This run uses the IHP SG13G2 PDK with a modified .lib file. The gates' delay, capacitance and power values were changed, so the results differ from those of the original IHP SG13G2. The other PDK files (.lef, .gds, wire RC) are unchanged.

==> config.mk <==
export PLATFORM = ihp-sg13g2
export DESIGN_NAME = uart_loader
export DESIGN_NICKNAME = d
export VERILOG_FILES = /design/src/rtl/uart_loader.sv
export SDC_FILE = /design/constraint.sdc
export NUM_CORES = 1
export LEC_CHECK = 0
export BUFFER_PORTS_ARGS = -buffer_cell sg13g2_buf_2
export CORE_AREA = 30 30 222 225
export DETAILED_ROUTE_END_ITERATION = 12
export DIE_AREA = 0 0 252 255
export LIB_FILES = /design/modified/sg13g2_stdcell_typ_1p20V_25C.lib
export PLACE_DENSITY = 0.5
export SETUP_SLACK_MARGIN = 0.2
export SLEW_MARGIN = 40
export SYNTH_ARGS = -nofsm -noshare
export SYNTH_HDL_FRONTEND = slang
export SYNTH_SLANG_ARGS = --single-unit
==> constraint.sdc <==
create_clock -name clk -period 1.7 [get_ports clk]
set_input_delay 0.17 -clock clk [delete_from_list [all_inputs] [get_ports clk]]
set_output_delay 0.17 -clock clk [all_outputs]
set_load 0.01 [all_outputs]
==> src/rtl/uart_loader.sv <==
// UART boot loader: receives an A5-framed, length-prefixed word stream over 8N1
// serial and writes it as little-endian 32-bit words into RAM from address 0.
module uart_loader #(
    parameter int CLKS_PER_BIT = 868,
    parameter int MAX_WORDS    = 256
) (
    input  logic        clk,
    input  logic        reset_n,
    input  logic        rx,
    output logic        wr_en,
    output logic [31:0] mem_addr,
    output logic [31:0] w_data,
    output logic        cpu_hold,
    output logic        done,
    output logic        err
);

    localparam int               CNT_W     = $clog2(CLKS_PER_BIT + 1);
    localparam logic [CNT_W-1:0] BIT_LAST  = CNT_W'(CLKS_PER_BIT - 1);
    localparam logic [CNT_W-1:0] HALF_LAST = CNT_W'(CLKS_PER_BIT / 2 - 1);
    localparam logic [16:0]      MAX_LEN   = 17'(MAX_WORDS);
    localparam logic [7:0]       SYNC_BYTE = 8'hA5;

    localparam logic [2:0] RX_IDLE  = 3'd0;
    localparam logic [2:0] RX_START = 3'd1;
    localparam logic [2:0] RX_DATA  = 3'd2;
    localparam logic [2:0] RX_STOP  = 3'd3;
    localparam logic [2:0] RX_HOLD  = 3'd4;

    localparam logic [2:0] ST_IDLE   = 3'd0;
    localparam logic [2:0] ST_LEN_LO = 3'd1;
    localparam logic [2:0] ST_LEN_HI = 3'd2;
    localparam logic [2:0] ST_DATA   = 3'd3;
    localparam logic [2:0] ST_WRITE  = 3'd4;

    logic             rx_meta_reg;
    logic             rx_sync_reg;
    logic             rx_prev_reg;
    logic [2:0]       rx_state_reg;
    logic [CNT_W-1:0] baud_cnt_reg;
    logic [2:0]       bit_idx_reg;
    logic [7:0]       shift_reg;
    logic             byte_valid_reg;
    logic             frame_err_reg;

    logic [2:0]       state_reg;
    logic [15:0]      count_reg;
    logic [1:0]       byte_idx_reg;
    logic             wr_en_reg;
    logic [31:0]      mem_addr_reg;
    logic [31:0]      w_data_reg;
    logic             cpu_hold_reg;
    logic             done_reg;
    logic             err_reg;

    logic [15:0]      len_next;

    // rx is asynchronous to clk; nothing downstream sees it before two flops.
    always_ff @(posedge clk or negedge reset_n) begin
        if (!reset_n) begin
            rx_meta_reg <= 1'b1;
            rx_sync_reg <= 1'b1;
            rx_prev_reg <= 1'b1;
        end else begin
            rx_meta_reg <= rx;
            rx_sync_reg <= rx_meta_reg;
            rx_prev_reg <= rx_sync_reg;
        end
    end

    always_ff @(posedge clk or negedge reset_n) begin
        if (!reset_n) begin
            rx_state_reg   <= RX_IDLE;
            baud_cnt_reg   <= '0;
            bit_idx_reg    <= '0;
            shift_reg      <= '0;
            byte_valid_reg <= 1'b0;
            frame_err_reg  <= 1'b0;
        end else begin
            byte_valid_reg <= 1'b0;
            frame_err_reg  <= 1'b0;
            case (rx_state_reg)
                RX_IDLE: begin
                    if (rx_prev_reg && !rx_sync_reg) begin
                        rx_state_reg <= RX_START;
                        baud_cnt_reg <= '0;
                    end
                end
                RX_START: begin
                    // Mid-start-bit recheck rejects short glitches on the line.
                    if (baud_cnt_reg == HALF_LAST) begin
                        baud_cnt_reg <= '0;
                        bit_idx_reg  <= '0;
                        rx_state_reg <= rx_sync_reg ? RX_IDLE : RX_DATA;
                    end else begin
                        baud_cnt_reg <= baud_cnt_reg + 1'b1;
                    end
                end
                RX_DATA: begin
                    if (baud_cnt_reg == BIT_LAST) begin
                        baud_cnt_reg <= '0;
                        shift_reg    <= {rx_sync_reg, shift_reg[7:1]};
                        bit_idx_reg  <= bit_idx_reg + 1'b1;
                        if (bit_idx_reg == 3'd7) begin
                            rx_state_reg <= RX_STOP;
                        end
                    end else begin
                        baud_cnt_reg <= baud_cnt_reg + 1'b1;
                    end
                end
                RX_STOP: begin
                    if (baud_cnt_reg == BIT_LAST) begin
                        baud_cnt_reg <= '0;
                        if (rx_sync_reg) begin
                            byte_valid_reg <= 1'b1;
                            rx_state_reg   <= RX_IDLE;
                        end else begin
                            frame_err_reg <= 1'b1;
                            rx_state_reg  <= RX_HOLD;
                        end
                    end else begin
                        baud_cnt_reg <= baud_cnt_reg + 1'b1;
                    end
                end
                RX_HOLD: begin
                    if (rx_sync_reg) begin
                        rx_state_reg <= RX_IDLE;
                    end
                end
                default: rx_state_reg <= RX_IDLE;
            endcase
        end
    end

    assign len_next = {shift_reg, count_reg[7:0]};

    always_ff @(posedge clk or negedge reset_n) begin
        if (!reset_n) begin
            state_reg    <= ST_IDLE;
            count_reg    <= '0;
            byte_idx_reg <= '0;
            wr_en_reg    <= 1'b0;
            mem_addr_reg <= '0;
            w_data_reg   <= '0;
            cpu_hold_reg <= 1'b0;
            done_reg     <= 1'b0;
            err_reg      <= 1'b0;
        end else begin
            wr_en_reg <= 1'b0;
            done_reg  <= 1'b0;
            case (state_reg)
                ST_IDLE: begin
                    if (frame_err_reg) begin
                        err_reg <= 1'b1;
                    end else if (byte_valid_reg && shift_reg == SYNC_BYTE) begin
                        state_reg    <= ST_LEN_LO;
                        cpu_hold_reg <= 1'b1;
                        err_reg      <= 1'b0;
                    end
                end
                ST_LEN_LO, ST_LEN_HI, ST_DATA: begin
                    if (frame_err_reg) begin
                        // Abort: partial word dropped, completed writes stay in RAM.
                        state_reg    <= ST_IDLE;
                        err_reg      <= 1'b1;
                        cpu_hold_reg <= 1'b0;
                        byte_idx_reg <= '0;
                        w_data_reg   <= '0;
                    end else if (byte_valid_reg) begin
                        if (state_reg == ST_LEN_LO) begin
                            count_reg[7:0] <= shift_reg;
                            state_reg      <= ST_LEN_HI;
                        end else if (state_reg == ST_LEN_HI) begin
                            count_reg <= len_next;
                            if (len_next == 16'd0) begin
                                state_reg    <= ST_IDLE;
                                done_reg     <= 1'b1;
                                cpu_hold_reg <= 1'b0;
                            end else if ({1'b0, len_next} > MAX_LEN) begin
                                state_reg    <= ST_IDLE;
                                err_reg      <= 1'b1;
                                cpu_hold_reg <= 1'b0;
                            end else begin
                                state_reg    <= ST_DATA;
                                mem_addr_reg <= '0;
                                byte_idx_reg <= '0;
                            end
                        end else begin
                            w_data_reg[8*byte_idx_reg +: 8] <= shift_reg;
                            byte_idx_reg <= byte_idx_reg + 1'b1;
                            if (byte_idx_reg == 2'd3) begin
                                state_reg <= ST_WRITE;
                                wr_en_reg <= 1'b1;
                            end
                        end
                    end
                end
                ST_WRITE: begin
                    count_reg <= count_reg - 1'b1;
                    // The last word leaves mem_addr on its own address so it never
                    // exceeds 4*(MAX_WORDS-1).
                    if (count_reg == 16'd1) begin
                        state_reg    <= ST_IDLE;
                        done_reg     <= 1'b1;
                        cpu_hold_reg <= 1'b0;
                    end else begin
                        state_reg    <= ST_DATA;
                        mem_addr_reg <= mem_addr_reg + 32'd4;
                    end
                end
                default: state_reg <= ST_IDLE;
            endcase
        end
    end

    assign wr_en    = wr_en_reg;
    assign mem_addr = mem_addr_reg;
    assign w_data   = w_data_reg;
    assign cpu_hold = cpu_hold_reg;
    assign done     = done_reg;
    assign err      = err_reg;

endmodule

==> ihp-sg13g2_excerpts/config.mk <==
# Excerpt of ihp-sg13g2/config.mk
# The design's config.mk overrides what is set with ?=.
export DONT_USE_CELLS += \
sg13g2_lgcp_1 \
sg13g2_sighold \
sg13g2_slgcp_1 \
sg13g2_dfrbp_2
export MIN_ROUTING_LAYER    ?= Metal2
export MAX_ROUTING_LAYER    ?= Metal5
==> ihp-sg13g2_excerpts/tech.lef <==
# Excerpt of ihp-sg13g2/lef/sg13g2_tech.lef
LAYER Metal2
  TYPE ROUTING ;
  DIRECTION VERTICAL ;
  PITCH 0.48 ;
  WIDTH 0.20 ;
END Metal2
LAYER Metal3
  TYPE ROUTING ;
  DIRECTION HORIZONTAL ;
  PITCH 0.42 ;
  WIDTH 0.20 ;
END Metal3
LAYER Metal4
  TYPE ROUTING ;
  DIRECTION VERTICAL ;
  PITCH 0.48 ;
  WIDTH 0.20 ;
END Metal4
LAYER Metal5
  TYPE ROUTING ;
  DIRECTION HORIZONTAL ;
  PITCH 0.42 ;
  WIDTH 0.20 ;
END Metal5
# Excerpt of ihp-sg13g2/lef/sg13g2_stdcell.lef
SITE CoreSite
  CLASS CORE ;
  SIZE 0.48 BY 3.78 ;
END CoreSite
==> ihp-sg13g2_excerpts/setRC.tcl <==
# Excerpt of ihp-sg13g2/setRC.tcl
# Resistance in kohm and capacitance in pF, per um of wire. Final timing uses extracted values instead.
set_layer_rc -layer Metal2 -resistance 2.53519E-03 -capacitance 1.69121E-04
set_layer_rc -layer Metal3 -resistance 1.54329E-03 -capacitance 1.82832E-04
set_layer_rc -layer Metal4 -resistance 6.31424E-04 -capacitance 1.66454E-04
set_layer_rc -layer Metal5 -resistance 6.84051E-04 -capacitance 8.57431E-05
set_wire_rc -signal -resistance 2.07259E-03 -capacitance 1.73072E-04
set_wire_rc -clock -resistance 2.48603E-03 -capacitance 1.44812E-04
==> ihp-sg13g2_excerpts/modified/cells.lib <==
/* modified .lib: these are not the original PDK's values */
/* Excerpt of the modified library that the flow read. Cells: for some kinds of gate, the type with
   the most total area after synthesis of the first run. Some cells of the worst setup path after
   layout of the first run are included. Some of that path's arcs have their delay table, with only
   the index points near the path's slews and loads. Where several tables fit an arc's edges, the
   slowest sets its delay; tables that set no delay on this path are left out. Further tables are
   examples, with their first few index points only. Everything else is left out. */
/* /design/modified/sg13g2_stdcell_typ_1p20V_25C.lib (modified) */
library (sg13g2_stdcell_typ_1p20V_25C) {
  delay_model : table_lookup;
  capacitive_load_unit (1,pf);
  leakage_power_unit : "1pW";
  time_unit : "1ns";
  voltage_unit : "1V";
  nom_voltage : 1.2;
  power_lut_template (POWER_7x7ds1) {
    variable_1 : input_transition_time;
    variable_2 : total_output_net_capacitance;
  }
  lu_table_template (TIMING_DELAY_7x7ds1) {
    variable_1 : input_net_transition;
    variable_2 : total_output_net_capacitance;
  }
  power_lut_template (passive_POWER_7x1ds1) {
    variable_1 : input_transition_time;
  }
  cell (sg13g2_a21o_1) {
    area : 12.7008;
    pin (X) {
      direction : "output";
      function : "((A1*A2)+B1)";
      timing () {
        related_pin : "A2";
        timing_sense : positive_unate;
        timing_type : combinational;
        when : "!B1";
        cell_rise (TIMING_DELAY_7x7ds1) {
          index_1 ("0.3294, 0.6408");
          index_2 ("0.001, 0.0234, 0.039");
          values ( \
            "0.144804, 0.204805, 0.24042", \
            "0.187981, 0.252149, 0.288024" \
          );
        }
      }
    }
    pin (A1) {
      direction : "input";
      capacitance : 0.00293499;
    }
    pin (A2) {
      direction : "input";
      capacitance : 0.00303193;
    }
    pin (B1) {
      direction : "input";
      capacitance : 0.00284216;
    }
  }
  cell (sg13g2_a221oi_1) {
    area : 14.5152;
    pin (Y) {
      direction : "output";
      function : "!((A1*A2)+(B1*B2)+C1)";
      timing () {
        related_pin : "A1";
        timing_sense : negative_unate;
        timing_type : combinational;
        when : "(A2 * B1 * !B2 * !C1)";
        cell_rise (TIMING_DELAY_7x7ds1) {
          index_1 ("0.0186, 0.0966");
          index_2 ("0.001, 0.0234, 0.039");
          values ( \
            "0.0864999, 0.248954, 0.360386", \
            "0.109461, 0.273618, 0.385328" \
          );
        }
      }
    }
    pin (A1) {
      direction : "input";
      capacitance : 0.00320387;
    }
    pin (A2) {
      direction : "input";
      capacitance : 0.00324267;
    }
    pin (B1) {
      direction : "input";
      capacitance : 0.00315849;
    }
    pin (B2) {
      direction : "input";
      capacitance : 0.00326224;
    }
    pin (C1) {
      direction : "input";
      capacitance : 0.00308437;
    }
  }
  cell (sg13g2_a22oi_1) {
    area : 10.8486;
    cell_leakage_power : 161.083;
    pin (Y) {
      direction : "output";
      function : "!((A1*A2)+(B1*B2))";
      internal_power () {
        related_pin : "B2";
        rise_power (POWER_7x7ds1) {
          index_1 ("0.0186, 0.0966, 0.174");
          index_2 ("0.001, 0.0234, 0.039");
          values ( \
            "0.00357755, 0.00391537, 0.00389907", \
            "0.00321145, 0.00360276, 0.00368629", \
            "0.0032839, 0.00357593, 0.00356413" \
          );
        }
      }
    }
    pin (A1) {
      direction : "input";
      capacitance : 0.0033519;
    }
    pin (A2) {
      direction : "input";
      capacitance : 0.00334335;
    }
    pin (B1) {
      direction : "input";
      capacitance : 0.0032809;
    }
    pin (B2) {
      direction : "input";
      capacitance : 0.00325662;
    }
  }
  cell (sg13g2_and4_1) {
    area : 14.5152;
    cell_leakage_power : 268.879;
    pin (X) {
      direction : "output";
      function : "(A*B*C*D)";
      timing () {
        related_pin : "A";
        timing_sense : positive_unate;
        timing_type : combinational;
        cell_rise (TIMING_DELAY_7x7ds1) {
          index_1 ("0.0186, 0.0966");
          index_2 ("0.001, 0.0234, 0.039");
          values ( \
            "0.0694076, 0.119956, 0.147753", \
            "0.0877546, 0.138722, 0.166469" \
          );
        }
      }
    }
    pin (A) {
      direction : "input";
      capacitance : 0.00175363;
    }
    pin (B) {
      direction : "input";
      capacitance : 0.00184688;
    }
    pin (C) {
      direction : "input";
      capacitance : 0.00184348;
    }
    pin (D) {
      direction : "input";
      capacitance : 0.00184937;
    }
  }
  cell (sg13g2_buf_1) {
    area : 7.2576;
    cell_leakage_power : 154.444;
    pin (X) {
      direction : "output";
      function : "A";
      timing () {
        related_pin : "A";
        timing_sense : positive_unate;
        timing_type : combinational;
        cell_fall (TIMING_DELAY_7x7ds1) {
          index_1 ("0.0186, 0.0966, 0.174");
          index_2 ("0.001, 0.0234, 0.039, 0.0648");
          values ( \
            "0.030565, 0.0625768, 0.0828089, 0.116097", \
            "0.0495792, 0.0824389, 0.102709, 0.136024", \
            "0.0611442, 0.0948091, 0.115143, 0.148547" \
          );
        }
      }
    }
    pin (A) {
      direction : "input";
      capacitance : 0.00230866;
    }
  }
  cell (sg13g2_dfrbpq_1) {
    area : 48.9888;
    cell_leakage_power : 622.83;
    pin (Q) {
      direction : "output";
      function : "IQ";
      timing () {
        related_pin : "CLK";
        timing_sense : non_unate;
        timing_type : rising_edge;
        cell_fall (TIMING_DELAY_7x7ds1) {
          index_1 ("0.0186, 0.0966");
          index_2 ("0.0234, 0.039, 0.0648");
          values ( \
            "0.196571, 0.229107, 0.282807", \
            "0.232042, 0.264707, 0.318379" \
          );
        }
      }
    }
    pin (CLK) {
      direction : "input";
      capacitance : 0.00204956;
      internal_power () {
        rise_power (passive_POWER_7x1ds1) {
          index_1 ("0.0186, 0.0966, 0.174");
          values ( \
            "0.0196633, 0.0189757, 0.0190227" \
          );
        }
      }
    }
    pin (D) {
      direction : "input";
      capacitance : 0.00105052;
    }
    pin (RESET_B) {
      direction : "input";
      capacitance : 0.00376413;
    }
    ff (IQ,IQN) {
      clear : "RESET_B'";
      clocked_on : "CLK";
      next_state : "D";
    }
  }
  cell (sg13g2_inv_1) {
    area : 5.4432;
    cell_leakage_power : 95.1348;
    pin (Y) {
      direction : "output";
      function : "!(A)";
      timing () {
        related_pin : "A";
        timing_sense : negative_unate;
        timing_type : combinational;
        cell_rise (TIMING_DELAY_7x7ds1) {
          index_1 ("0.0186, 0.0966, 0.174");
          index_2 ("0.001, 0.0234, 0.039");
          values ( \
            "0.0189195, 0.0781051, 0.117886", \
            "0.0366467, 0.117189, 0.158555", \
            "0.0455026, 0.148148, 0.194338" \
          );
        }
      }
    }
    pin (A) {
      direction : "input";
      capacitance : 0.00226529;
    }
  }
  cell (sg13g2_mux2_1) {
    area : 18.144;
    cell_leakage_power : 335.021;
    pin (X) {
      direction : "output";
      function : "(!S*A0)+(S*A1)";
      timing () {
        related_pin : "A0";
        timing_sense : positive_unate;
        timing_type : combinational;
        cell_rise (TIMING_DELAY_7x7ds1) {
          index_1 ("0.0186, 0.0966");
          index_2 ("0.001, 0.0234");
          values ( \
            "0.0528785, 0.100146", \
            "0.0766482, 0.124138" \
          );
        }
      }
    }
    pin (A0) {
      direction : "input";
      capacitance : 0.00233566;
    }
    pin (A1) {
      direction : "input";
      capacitance : 0.00242307;
    }
    pin (S) {
      direction : "input";
      capacitance : 0.00424226;
    }
  }
  cell (sg13g2_nand3_1) {
    area : 9.072;
    cell_leakage_power : 101.134;
    pin (Y) {
      direction : "output";
      function : "!(A*B*C)";
      timing () {
        related_pin : "A";
        timing_sense : negative_unate;
        timing_type : combinational;
        cell_fall (TIMING_DELAY_7x7ds1) {
          index_1 ("0.0186, 0.0966, 0.174");
          index_2 ("0.001, 0.0234, 0.039, 0.0648");
          values ( \
            "0.0219648, 0.0901215, 0.136653, 0.213456", \
            "0.0347103, 0.10854, 0.155337, 0.232323", \
            "0.0428166, 0.126165, 0.173887, 0.251018" \
          );
        }
      }
    }
    pin (A) {
      direction : "input";
      capacitance : 0.00230382;
    }
    pin (B) {
      direction : "input";
      capacitance : 0.00240759;
    }
    pin (C) {
      direction : "input";
      capacitance : 0.00238334;
    }
  }
  cell (sg13g2_nor2_1) {
    area : 7.2576;
    cell_leakage_power : 87.0697;
    pin (Y) {
      direction : "output";
      function : "!(A+B)";
      internal_power () {
        related_pin : "B";
        rise_power (POWER_7x7ds1) {
          index_1 ("0.0186, 0.0966, 0.174");
          index_2 ("0.001, 0.0234, 0.039");
          values ( \
            "0.00334937, 0.00397583, 0.00397959", \
            "0.00322429, 0.00359603, 0.00364929", \
            "0.00345534, 0.00356287, 0.00359142" \
          );
        }
      }
    }
    pin (A) {
      direction : "input";
      capacitance : 0.00255417;
    }
    pin (B) {
      direction : "input";
      capacitance : 0.00245201;
    }
  }
  cell (sg13g2_nor4_2) {
    area : 21.7728;
    pin (Y) {
      direction : "output";
      function : "!(A+B+C+D)";
      timing () {
        related_pin : "D";
        timing_sense : negative_unate;
        timing_type : combinational;
        cell_rise (TIMING_DELAY_7x7ds1) {
          index_1 ("0.0186, 0.0966");
          index_2 ("0.001, 0.0468");
          values ( \
            "0.0336236, 0.183554", \
            "0.0467301, 0.197387" \
          );
        }
      }
    }
    pin (A) {
      direction : "input";
      capacitance : 0.00483746;
    }
    pin (B) {
      direction : "input";
      capacitance : 0.00480241;
    }
    pin (C) {
      direction : "input";
      capacitance : 0.00476453;
    }
    pin (D) {
      direction : "input";
      capacitance : 0.00464853;
    }
  }
  cell (sg13g2_o21ai_1) {
    area : 9.072;
    cell_leakage_power : 111.443;
    pin (Y) {
      direction : "output";
      function : "!((A1+A2)*B1)";
      timing () {
        related_pin : "A1";
        timing_sense : negative_unate;
        timing_type : combinational;
        cell_rise (TIMING_DELAY_7x7ds1) {
          index_1 ("0.0186, 0.0966");
          index_2 ("0.001, 0.0234");
          values ( \
            "0.051468, 0.172193", \
            "0.0734182, 0.197145" \
          );
        }
      }
    }
    pin (A1) {
      direction : "input";
      capacitance : 0.00273096;
    }
    pin (A2) {
      direction : "input";
      capacitance : 0.00270589;
    }
    pin (B1) {
      direction : "input";
      capacitance : 0.0025998;
    }
  }
  cell (sg13g2_or2_1) {
    area : 9.072;
    cell_leakage_power : 95.3628;
    pin (X) {
      direction : "output";
      function : "(A+B)";
    }
    pin (A) {
      direction : "input";
      capacitance : 0.00195031;
    }
    pin (B) {
      direction : "input";
      capacitance : 0.00181472;
    }
  }
  cell (sg13g2_or4_1) {
    area : 14.5152;
    pin (X) {
      direction : "output";
      function : "(A+B+C+D)";
      timing () {
        related_pin : "C";
        timing_sense : positive_unate;
        timing_type : combinational;
        cell_fall (TIMING_DELAY_7x7ds1) {
          index_1 ("0.0966, 0.174");
          index_2 ("0.001, 0.0234, 0.039");
          values ( \
            "0.14198, 0.206566, 0.237368", \
            "0.157791, 0.223009, 0.253849" \
          );
        }
      }
    }
    pin (A) {
      direction : "input";
      capacitance : 0.0020444;
    }
    pin (B) {
      direction : "input";
      capacitance : 0.00197275;
    }
    pin (C) {
      direction : "input";
      capacitance : 0.00194687;
    }
    pin (D) {
      direction : "input";
      capacitance : 0.00188201;
    }
  }
  cell (sg13g2_tielo) {
    area : 7.2576;
    cell_leakage_power : 51.4847;
    pin (L_LO) {
      direction : "output";
      function : "0";
    }
  }
  cell (sg13g2_xnor2_1) {
    area : 14.5152;
    cell_leakage_power : 200.61;
    pin (Y) {
      direction : "output";
      function : "!(A^B)";
      timing () {
        related_pin : "A";
        timing_sense : non_unate;
        timing_type : combinational;
        cell_rise (TIMING_DELAY_7x7ds1) {
          index_1 ("0.0186, 0.0966");
          index_2 ("0.001, 0.0234");
          values ( \
            "0.0467806, 0.160317", \
            "0.0704665, 0.187981" \
          );
        }
      }
    }
    pin (A) {
      direction : "input";
      capacitance : 0.00612775;
    }
    pin (B) {
      direction : "input";
      capacitance : 0.00554626;
    }
  }
}
Results with the modified .lib:
### Word level (Yosys, flattened, before mapping)

Index checks and enable logic that the tools add are counted.

| cells by class | value |
|---|---|
| add/subtract/negate cells | 6 |
| $lt $le $gt $ge | 1 |
| equal/unequal tests | 43 |
| shift operators | 2 |
| multiplexer cells | 90 |
| reductions and logical operators | 26 |

Operators by type and width:

| operator | count |
|---|---|
| 32-bit 2-to-1 mux | 11 |
| 32-bit one-hot mux with 2 select lines | 1 |
| 16-bit 2-to-1 mux | 3 |
| 3-bit 2-to-1 mux | 16 |
| 2-bit != test, second input constant | 19 |
| 1-bit 2-to-1 mux | 35 |
| 5-bit negation with 34-bit output | 1 |
| 8-bit by 34-bit variable shift with 32-bit output, first input constant | 1 |
| 8-bit by 34-bit indexed part select with 32-bit output | 1 |
| 32-bit by 3-bit adder with 32-bit output, second input constant | 1 |
| 32-bit bitwise mux | 1 |
| 16-bit one-hot mux with 2 select lines | 1 |
| 10-bit 2-to-1 mux | 3 |
| 10-bit one-hot mux with 3 select lines | 1 |
| 3-bit != test, second input constant | 8 |
| 2-bit 2-to-1 mux | 10 |
| 16-bit by 1-bit == test with 1-bit output, second input constant | 1 |
| 16-bit by 9-bit > comparator with 1-bit output, second input constant | 1 |
| 16-bit zero test | 1 |
| 8-bit 2-to-1 mux | 2 |
| 8-bit AND reduction | 2 |
| 16-bit by 1-bit subtractor with 16-bit output, second input constant | 1 |
| 3-bit one-hot mux with 5 select lines | 1 |
| 3-bit by 2-bit == test with 1-bit output, second input constant | 4 |
| 28 further kinds | 42 |

| word-level totals | value |
|---|---|
| bits in registers | 118 |
| output and inout port bits | 68 |
| word-level logic and storage cells | 187 |

### Depth between registers and ports, before layout

Gate-level depths: netlist of the first run.

| logic depth | value |
|---|---|
| word-level depth | 8 |
| mapped depth | 10 |

### Least setup slack after synthesis of the first run

OpenSTA, ideal clock, no wires.

| path | value |
|---|---|
| path type | reg-to-reg |
| from | register count_reg[0] |
| to | register mem_addr_reg[21] (netlist: mem_addr[21]) |
| library setup time | 0.112 ns |
| data arrival time | 0.847 ns |
| data required time | 1.588 ns |
| slack | 0.740 ns |
| cell stages (with the launch flop) | 11 |
| clock period less this slack | 0.960 ns |
| path through | dfrbpq_1 buf_8 nor4_2 a21o_2 nand3_1 buf_4 a221oi_1 buf_2 buf_8 a21o_2 a21oi_2 |

| on the way | value |
|---|---|
| cells in the longest elaborated chain, start to end | 3 |
| elaborated cells on any way between the ends | 7 |

RTL lines:

| item | line | RTL |
|---|---|---|
| start: declaration | 47 | `logic [15:0] count_reg;` |
| start signal: assignment | 171 | `count_reg[7:0] <= shift_reg;` |
| start signal: assignment | 174 | `count_reg <= len_next;` |
| start signal: assignment | 199 | `count_reg <= count_reg - 1'b1;` |
| 16-bit by 9-bit > comparator with 1-bit output (tied with other cells) | 179 | `end else if ({1'b0, len_next} > MAX_LEN) begin` |
| 2-bit != test (no line) | n/a |  |
| 8-bit AND reduction (no line) (*) | n/a |  |
| end signal: assignment | 208 | `mem_addr_reg <= mem_addr_reg + 32'd4;` |
| end: declaration | 50 | `logic [31:0] mem_addr_reg;` |

Every way passes the cells marked *; elsewhere a longest branch is shown, timed or not.
A chain may end at the register's enable or synchronous reset.

### Worst setup path in the final report of the first run

| path | value |
|---|---|
| from | register shift_reg[6] |
| to | register mem_addr_reg[9] (netlist: mem_addr[9]) |

| on the way | value |
|---|---|
| cells in the longest elaborated chain, start to end | 3 |
| elaborated cells on any way between the ends | 5 |

RTL lines:

| item | line | RTL |
|---|---|---|
| start: declaration | 42 | `logic [7:0] shift_reg;` |
| start signal: assignment | 102 | `shift_reg <= {rx_sync_reg, shift_reg[7:1]};` |
| 16-bit by 9-bit > comparator with 1-bit output or 16-bit zero test (tied branches) | 179, 175 |  |
| 2-bit != test (no line) | n/a |  |
| 8-bit AND reduction (no line) (*) | n/a |  |

Marked as above.

### The excerpt's cells in the synthesized netlist of the first run

Cells by type:

| cell | count | area (sq um) |
|---|---|---|
| dfrbpq_1 | 116 | 5682.7 |
| nor2_1 | 59 | 428.2 |
| a22oi_1 | 39 | 423.1 |
| nand3_1 | 45 | 408.2 |
| inv_1 | 69 | 375.6 |
| buf_1 | 50 | 362.9 |
| a21o_1 | 27 | 342.9 |
| o21ai_1 | 37 | 335.7 |
| mux2_1 | 15 | 272.2 |
| and4_1 | 10 | 145.2 |
| xnor2_1 | 9 | 130.6 |
| a221oi_1 | 5 | 72.6 |
| nor4_2 | 3 | 65.3 |
| or2_1 | 4 | 36.3 |
| or4_1 | 2 | 29.0 |
| tielo | 1 | 7.3 |
| types not in the excerpt (17) | 184 | 1803.5 |
| total | 675 | 10921.2 |

### Cell delays on the worst setup path of the routed design of the first run

With extracted wires. A load is pins plus wire; the timer also models wire resistance, so a delay can differ from the table's value at that load.

| launch | value |
|---|---|
| path type | reg-to-reg |
| launch clock arrival | 0.1976 ns |

Arc by arc:

| cell | arc | transitions | input wire delay (ns) | input transition (ns) | load capacitance (pF) | cell delay (ns) |
|---|---|---|---|---|---|---|
| dfrbpq_1 | CLK -> Q | rise -> fall | 0.0000 | 0.0120 | 0.0440 | 0.2360 |
| or4_1 | C -> X | fall -> fall | 0.0003 | 0.1313 | 0.0123 | 0.1816 |
| nor4_2 | D -> Y | fall -> rise | 0.0001 | 0.0527 | 0.0149 | 0.0848 |
| nand3_1 | A -> Y | rise -> fall | 0.0002 | 0.0970 | 0.0242 | 0.1109 |
| buf_1 | A -> X | fall -> fall | 0.0004 | 0.1086 | 0.0237 | 0.0846 |
| a221oi_1 | A1 -> Y | fall -> rise | 0.0002 | 0.0466 | 0.0337 | 0.3312 |
| a21o_1 | A2 -> X | rise -> rise | 0.0005 | 0.3803 | 0.0049 | 0.1624 |
| a21oi_1 | A1 -> Y | rise -> fall | 0.0001 | 0.0337 | 0.0027 | 0.0426 |

| end of the path | value |
|---|---|
| data arrival time | 1.4337 ns |
| data required time | 1.7854 ns |
| slack | 0.3517 ns |

Results with the modified .lib:
==> qor.csv, run 1 <==
stage,metric,value,unit
sta,final setup fails,0,
layout,Largest register FFs,32,
yosys,compound-cell area share of the yosys netlist,15.5,%
routing,drt total wl,22600,µm
min_path,Worst Hold Class,input port to register,
critical_path,critical path endpoint category,register,
clock_tree,CTS tree,done,
yosys,mapped cell area,10900,µm²
clock_tree,number of clock sinks,116,
placement,DP HPWL,16500,µm
clock_tree,CTS max path bufs,3,
floorplan,core area,36900,µm²
floorplan,starting density of the core,29.6,%
critical_path,Worst Path Arrival,1.43,ns
layout,antenna cells,0,
clock_tree,worst skew pair latency,0.20,ns
yosys,Seq cells post-synth,116,
routing,detailed-router iteration count before antenna repair,4,
clock_tree,Hold Buf Count CTS,0,
sta,worst slew pin tran,0.380,ns
power_and_ir_drop,Power Density,995,nW/µm²
placement,RePlAce Congestion,0.515,
sta,max-fanout violation count,1,
layout,post-layout util,35.2,%
yosys,largest family of logic cells by synthesized area,simple AND/OR/NAND/NOR gates,
clock_tree,TritonCTS buffer count,49,
layout,ratio of cells with drive above 1 in the final layout,16.0,%
routing,routed wire length per instance,28.3,µm
critical_path,kind of cell adding the most delay to the critical path,compound AO/OA/AOI/OAI gates,
sta,period utilization,79.3,%
yosys,post-synthesis mux area share,2.49,%
floorplan,std cell rows,51,
layout,"commonest cells after routing, fill and taps aside","dfrbpq_1, inv_1, buf_2",
routing,DRC viols,0,
sta,RSZ-0062 raised after global routing,false,
critical_path,CP max FO,8,
sta,final hold vios,0,
status,failing checks,fanout limit,
global_routing,initial antenna violation count,0,
power_and_ir_drop,Peak VDD IR,19.2,mV
yosys,post-synthesis xor/xnor area fraction,1.46,%
global_routing,largest net degree at the start of global routing,17,
sta,Max Clock Freq,0.742,GHz
floorplan,die height,255,µm
clock_tree,H-tree levels,5,
critical_path,CP cell instances,or4_1 -> nor4_2 -> nand3_1 -> buf_1 -> a221oi_1 -> a21o_1 -> a21oi_1,
critical_path,Crit-path slowest cell,a221oi_1,
global_routing,grt ovf,0,
placement,placed cell count,739,
clock_tree,Worst-path clk slew,0.01,ns
clock_tree,Resize count post-CTS,0,
floorplan,die width,252,µm
critical_path,FF-to-FF setup slack,0.35,ns
yosys,Avg Inst Size Synth,16.2,µm²
yosys,Unique masters post-synth,33,
routing,starting DRC count in detailed routing,188,
global_routing,all-layer global routing usage,4.72,%
global_routing,first-pass GRT wire length,35600,µm
floorplan,die area,64300,µm²
yosys,Post-Synthesis Cells,675,
power_and_ir_drop,leak pwr,1460,nW
routing,Post-DRT Antenna Nets,0,
placement,I/O Buffers,68,
yosys,"Warnings, synthesis",1,
floorplan,Tap Cells,0,
layout,Fill cells,2384,
sta,clk_skew,0.00871,ns
routing,via/cell ratio,6.24,
global_routing,vias in the first global route,5361,
status,status,finished with violations,
sta,Pins Over Slew Limit,0,
critical_path,required time of the critical path,1.79,ns
yosys,simple-gate share of the synthesized area,20.2,%
clock_tree,postcts setup bufs,0,
yosys,sequential area share after synthesis,52.0,%
critical_path,type of the worst setup path,register to register,
layout,nets@finish,793,
run,max-cap violations,0,
sta,slew margin rel.,84.8,%
floorplan,I/O pins,71,
sta,Setup TNS,0,ns
layout,"most common cell after layout, fill and taps aside",dfrbpq_1,
critical_path,Worst setup SP type,register,
layout,Final Non-Filler Cells,800,
layout,area delta synth->final,19.1,%
critical_path,CP max stage delay,0.33,ns
clock_tree,Root Driver,buf_8,
sta,crit path time final,1.35,ns
critical_path,worst path bufs/invs,1,
routing,routed via count,4992,
per-layer routing:
| metal | up-vias | GRT usage, % | wire length (µm) |
|---|---|---|---|
| Metal1 | 2640 | - | - |
| Metal2 | 2293 | 10.6 | 11200 |
| Metal3 | 59 | 8.48 | 11200 |
| Metal4 | 0 | 0 | 241 |
| Metal5 | - | 0 | 0 |
through the flow:
| step | setup slack [ns] | total power, mW | cell area [µm²] | hold WS, ns |
|---|---|---|---|---|
| 2_1_floorplan | 0.740 | 7.13 | 10900 | 0.171 |
| 3_3_place_gp | 0.401 | 7.22 | 11400 | 0.172 |
| 3_5_place_dp | 0.366 | 7.22 | 11400 | 0.172 |
| 4_1_cts | 0.324 | 13.0 | 13000 | 0.0185 |
| 5_1_grt | 0.203 | 13.2 | 13000 | 0.0220 |
| 6_report | 0.352 | 12.9 | 13000 | 0.0490 |
area by class of cell:
class                   instances  area [µm²]  area share [%]
flip-flops and latches        116        5680            43.7
multi-input cells             427        4340            33.3
clock buffers                  49        1500            11.6
repair buffers                125        1030            7.93
inverters                      69         376            2.89
clock inverters                12        65.3           0.502
tie cells                       2        14.5           0.112
cells by family (layout without fill, tap and decap cells):
group / count (synthesis) / after routing
compound gates: 161 / 161
xor+xnor: 11 / 11
buf+inv: 131 / 255
flops: 116 / 116
mux: 15 / 15
other cells: 1 / 2
simple gates: 240 / 240
synthesized netlist by cell type (all sizes together):
master,count,area (µm²)
tielo,1,7.26
nand2,30,218
nand4,10,109
nor4,11,152
and2,14,127
nor3,9,81.6
nand3b,5,63.5
or2,4,36.3
buf,62,521
a21oi,50,475
xor2,2,29.0
a21o,30,386
nor2,59,428
nand2b,14,127
dfrbpq,116,5680
and4,10,145
and3,9,114
a22oi,39,423
or3,2,25.4
or4,2,29.0
inv,69,376
mux2,15,272
nor2b,16,145
xnor2,9,131
o21ai,37,336
nand3,45,408
a221oi,5,72.6
power breakdown:
| part | switching, mW | internal [mW] | total [mW] |
|---|---|---|---|
| clock | 1.03 | 4.73 | 5.76 |
| sequential | 0.0494 | 6.77 | 6.82 |
| combinational | 0.162 | 0.206 | 0.369 |
worst reg2reg max path: cells and delay by family (launching register included):
kind / cells / stage delay [ns]
AND/OR/NAND/NOR: 3 / 0.37
flip-flops: 1 / 0.24
AO/OA/AOI/OAI: 3 / 0.53
buffers and inverters: 1 / 0.08
path summary, 6_finish.rpt:
path,endpoint,startpoint,cells past startpoint
max,mem_addr[9],shift_reg[6],7
min,rx_meta_reg,rx,2
max reg2reg,mem_addr[9],shift_reg[6],7
min reg2reg,rx_sync_reg,rx_meta_reg,0
max in group asynchronous,w_data[8],reset_n,5
min in group asynchronous,done,reset_n,1
Power figures use the tool's default switching activity.
==> run 2, diff against run 1 <==
--- a/config.mk
+++ b/config.mk
@@ -10,7 +10,7 @@
 export DETAILED_ROUTE_END_ITERATION = 12
 export DIE_AREA = 0 0 252 255
 export LIB_FILES = /design/modified/sg13g2_stdcell_typ_1p20V_25C.lib
-export PLACE_DENSITY = 0.5
+export PLACE_DENSITY = 0.51
 export SETUP_SLACK_MARGIN = 0.2
 export SLEW_MARGIN = 40
 export SYNTH_ARGS = -nofsm -noshare
==> constraint.sdc (replaced) <==
create_clock -name clk -period 1.1 [get_ports clk]
set_input_delay 0.11 -clock clk [delete_from_list [all_inputs] [get_ports clk]]
set_output_delay 0.11 -clock clk [all_outputs]
set_load 0.01 [all_outputs]
Results with the modified .lib:
==> run 2 against run 1 <==
  * Worst hold slack better by 0.041 ns
  * Final area up 4.4%
  * Sequential power rose by 54%
  * Critical endpoint is now mem_addr[10]
  * The flow still finishes with violations (fanout limit)
==> qor.csv, run 2 (synthesized netlist as in run 1, its figures left out) <==
stage,metric,value,unit
global_routing,initial antenna violation count,0,
placement,RePlAce Congestion,0.515,
global_routing,first-pass GRT wire length,35900,µm
critical_path,Crit-path slowest cell,or4_1,
layout,post-layout util,36.8,%
floorplan,die height,255,µm
routing,drt total wl,23000,µm
placement,placed cell count,766,
routing,DRC viols,0,
critical_path,Worst Path Arrival,1.12,ns
critical_path,critical path endpoint category,register,
layout,area delta synth->final,24.4,%
critical_path,CP max FO,8,
routing,Metal2 WL,11800,µm
status,status,finished with violations,
floorplan,I/O pins,71,
clock_tree,TritonCTS buffer count,49,
clock_tree,Worst-path clk slew,0.01,ns
sta,RSZ-0062 raised after global routing,true,
min_path,Worst Hold Class,input port to async pin,
sta,worst slew pin tran,0.170,ns
clock_tree,CTS tree,done,
global_routing,vias in the first global route,5374,
clock_tree,CTS max path bufs,3,
global_routing,all-layer global routing usage,4.75,%
clock_tree,Root Driver,buf_8,
floorplan,std cell rows,51,
routing,Metal3 Wirelength,11100,µm
clock_tree,number of clock sinks,116,
sta,final hold vios,0,
layout,Fill cells,2380,
floorplan,die area,64300,µm²
clock_tree,worst skew pair latency,0.20,ns
layout,register area,5690,µm²
placement,placed cell area,11700,µm²
critical_path,Worst setup SP type,register,
layout,ratio of cells with drive above 1 in the final layout,20.7,%
layout,Final Non-Filler Cells,847,
power_and_ir_drop,Power Density,1470,nW/µm²
routing,starting DRC count in detailed routing,196,
sta,slew margin rel.,93.2,%
routing,via/cell ratio,6.02,
critical_path,CP max stage delay,0.18,ns
run,max-cap violations,0,
routing,detailed-router iteration count before antenna repair,4,
routing,routed wl Metal4,131,µm
critical_path,required time of the critical path,1.19,ns
routing,Post-DRT Antenna Nets,0,
power_and_ir_drop,Peak VDD IR,35.3,mV
routing,routed wire length per instance,27.2,µm
power_and_ir_drop,leak pwr,1440,nW
layout,"commonest cells after routing, fill and taps aside","dfrbpq_1, buf_2, inv_1",
status,failing checks,fanout limit,
critical_path,type of the worst setup path,register to register,
layout,Finished Cell Area,13600,µm²
sta,final setup fails,0,
placement,I/O Buffers,68,
floorplan,die width,252,µm
power_and_ir_drop,Pwr Total,20.0,mW
critical_path,kind of cell adding the most delay to the critical path,simple AND/OR/NAND/NOR gates,
routing,routed via count,5101,
sta,max-fanout violation count,1,
critical_path,CP cell instances,or4_1 -> nor4_2 -> nand3_1 -> buf_4 -> buf_8 -> a221oi_1 -> buf_2 -> a21o_1 -> a21oi_1,
layout,Multi-input gate area,4390,µm²
global_routing,grt ovf,0,
layout,antenna cells,0,
layout,nets@finish,840,
sta,Pins Over Slew Limit,0,
floorplan,core area,36900,µm²
critical_path,worst path bufs/invs,3,
layout,Largest register FFs,32,
layout,"most common cell after layout, fill and taps aside",dfrbpq_1,
floorplan,starting density of the core,29.6,%
sta,Max Clock Freq,0.969,GHz
sta,period utilization,93.8,%
placement,DP HPWL,16800,µm
sta,crit path time final,1.03,ns
clock_tree,H-tree levels,5,
global_routing,largest net degree at the start of global routing,17,
sta,clk_skew,0.00594,ns
floorplan,Tap Cells,0,
-- run 2: changes by cell type in the layout (fill, tap and decap cells not counted), sizes merged --
cell         delta
buf            +46
dlygate4sd3     +1
-- run 2: per-stage QoR --
| stage | TNS [ns] | hold slack (ns) | setup slack [ns] |
|---|---|---|---|
| after floorplan | 0 | 0.156 | 0.145 |
| after global placement | 0 | 0.175 | 0.0283 |
| after detailed placement | 0 | 0.175 | 0.00273 |
| after CTS | 0 | 0.0808 | 0.0835 |
| after global routing | -0.00464 | 0.0612 | -0.00464 |
| final | 0 | 0.0903 | 0.0682 |
-- run 2: worst paths after layout --
path / slack (ns) / start / end / cells past startpoint
worst max-delay path: 0.07 / shift_reg[3] / mem_addr[10] / 9
worst min-delay path: 0.09 / reset_n / count_reg[5] / 1
worst max register to register: 0.07 / shift_reg[3] / mem_addr[10] / 9
worst min register to register: 0.18 / rx_meta_reg / rx_sync_reg / 0
max in group asynchronous: 0.71 / reset_n / mem_addr[26] / 4
min in group clk: 0.18 / rx_meta_reg / rx_sync_reg / 0
-- run 2: power breakdown --
part	total (mW)	switching (mW)	internal (mW)
Sequential	10.5	0.0719	10.5
Combinational	0.587	0.257	0.330
Clock	8.91	1.61	7.30
Total	20.0	1.94	18.1
-- run 2: per-layer routing --
layer	GRT usage, %	share of wire (%)
Metal5	0	0
Metal4	0	0.57
Metal3	8.37	48
Metal2	10.9	51
-- run 2: layout make-up --
| type | count | share of cell area, % |
|---|---|---|
| inverter | 69 | 2.76 |
| tie | 2 | 0.107 |
| timing repair buffer | 172 | 11.4 |
| multi-input combinational | 427 | 32.3 |
| clock inverter | 12 | 0.481 |
| sequential | 116 | 41.9 |
| clock buffer | 49 | 11.1 |
-- run 2: what timing repair did --
action	in CTS	in global routing
pin swaps	15	17
cloned	0	0
setup endpoints to repair	32	74
hold endpoints to repair	1	0
gates resized for setup	19	23
setup buffers	10	9
hold buffers	1	0
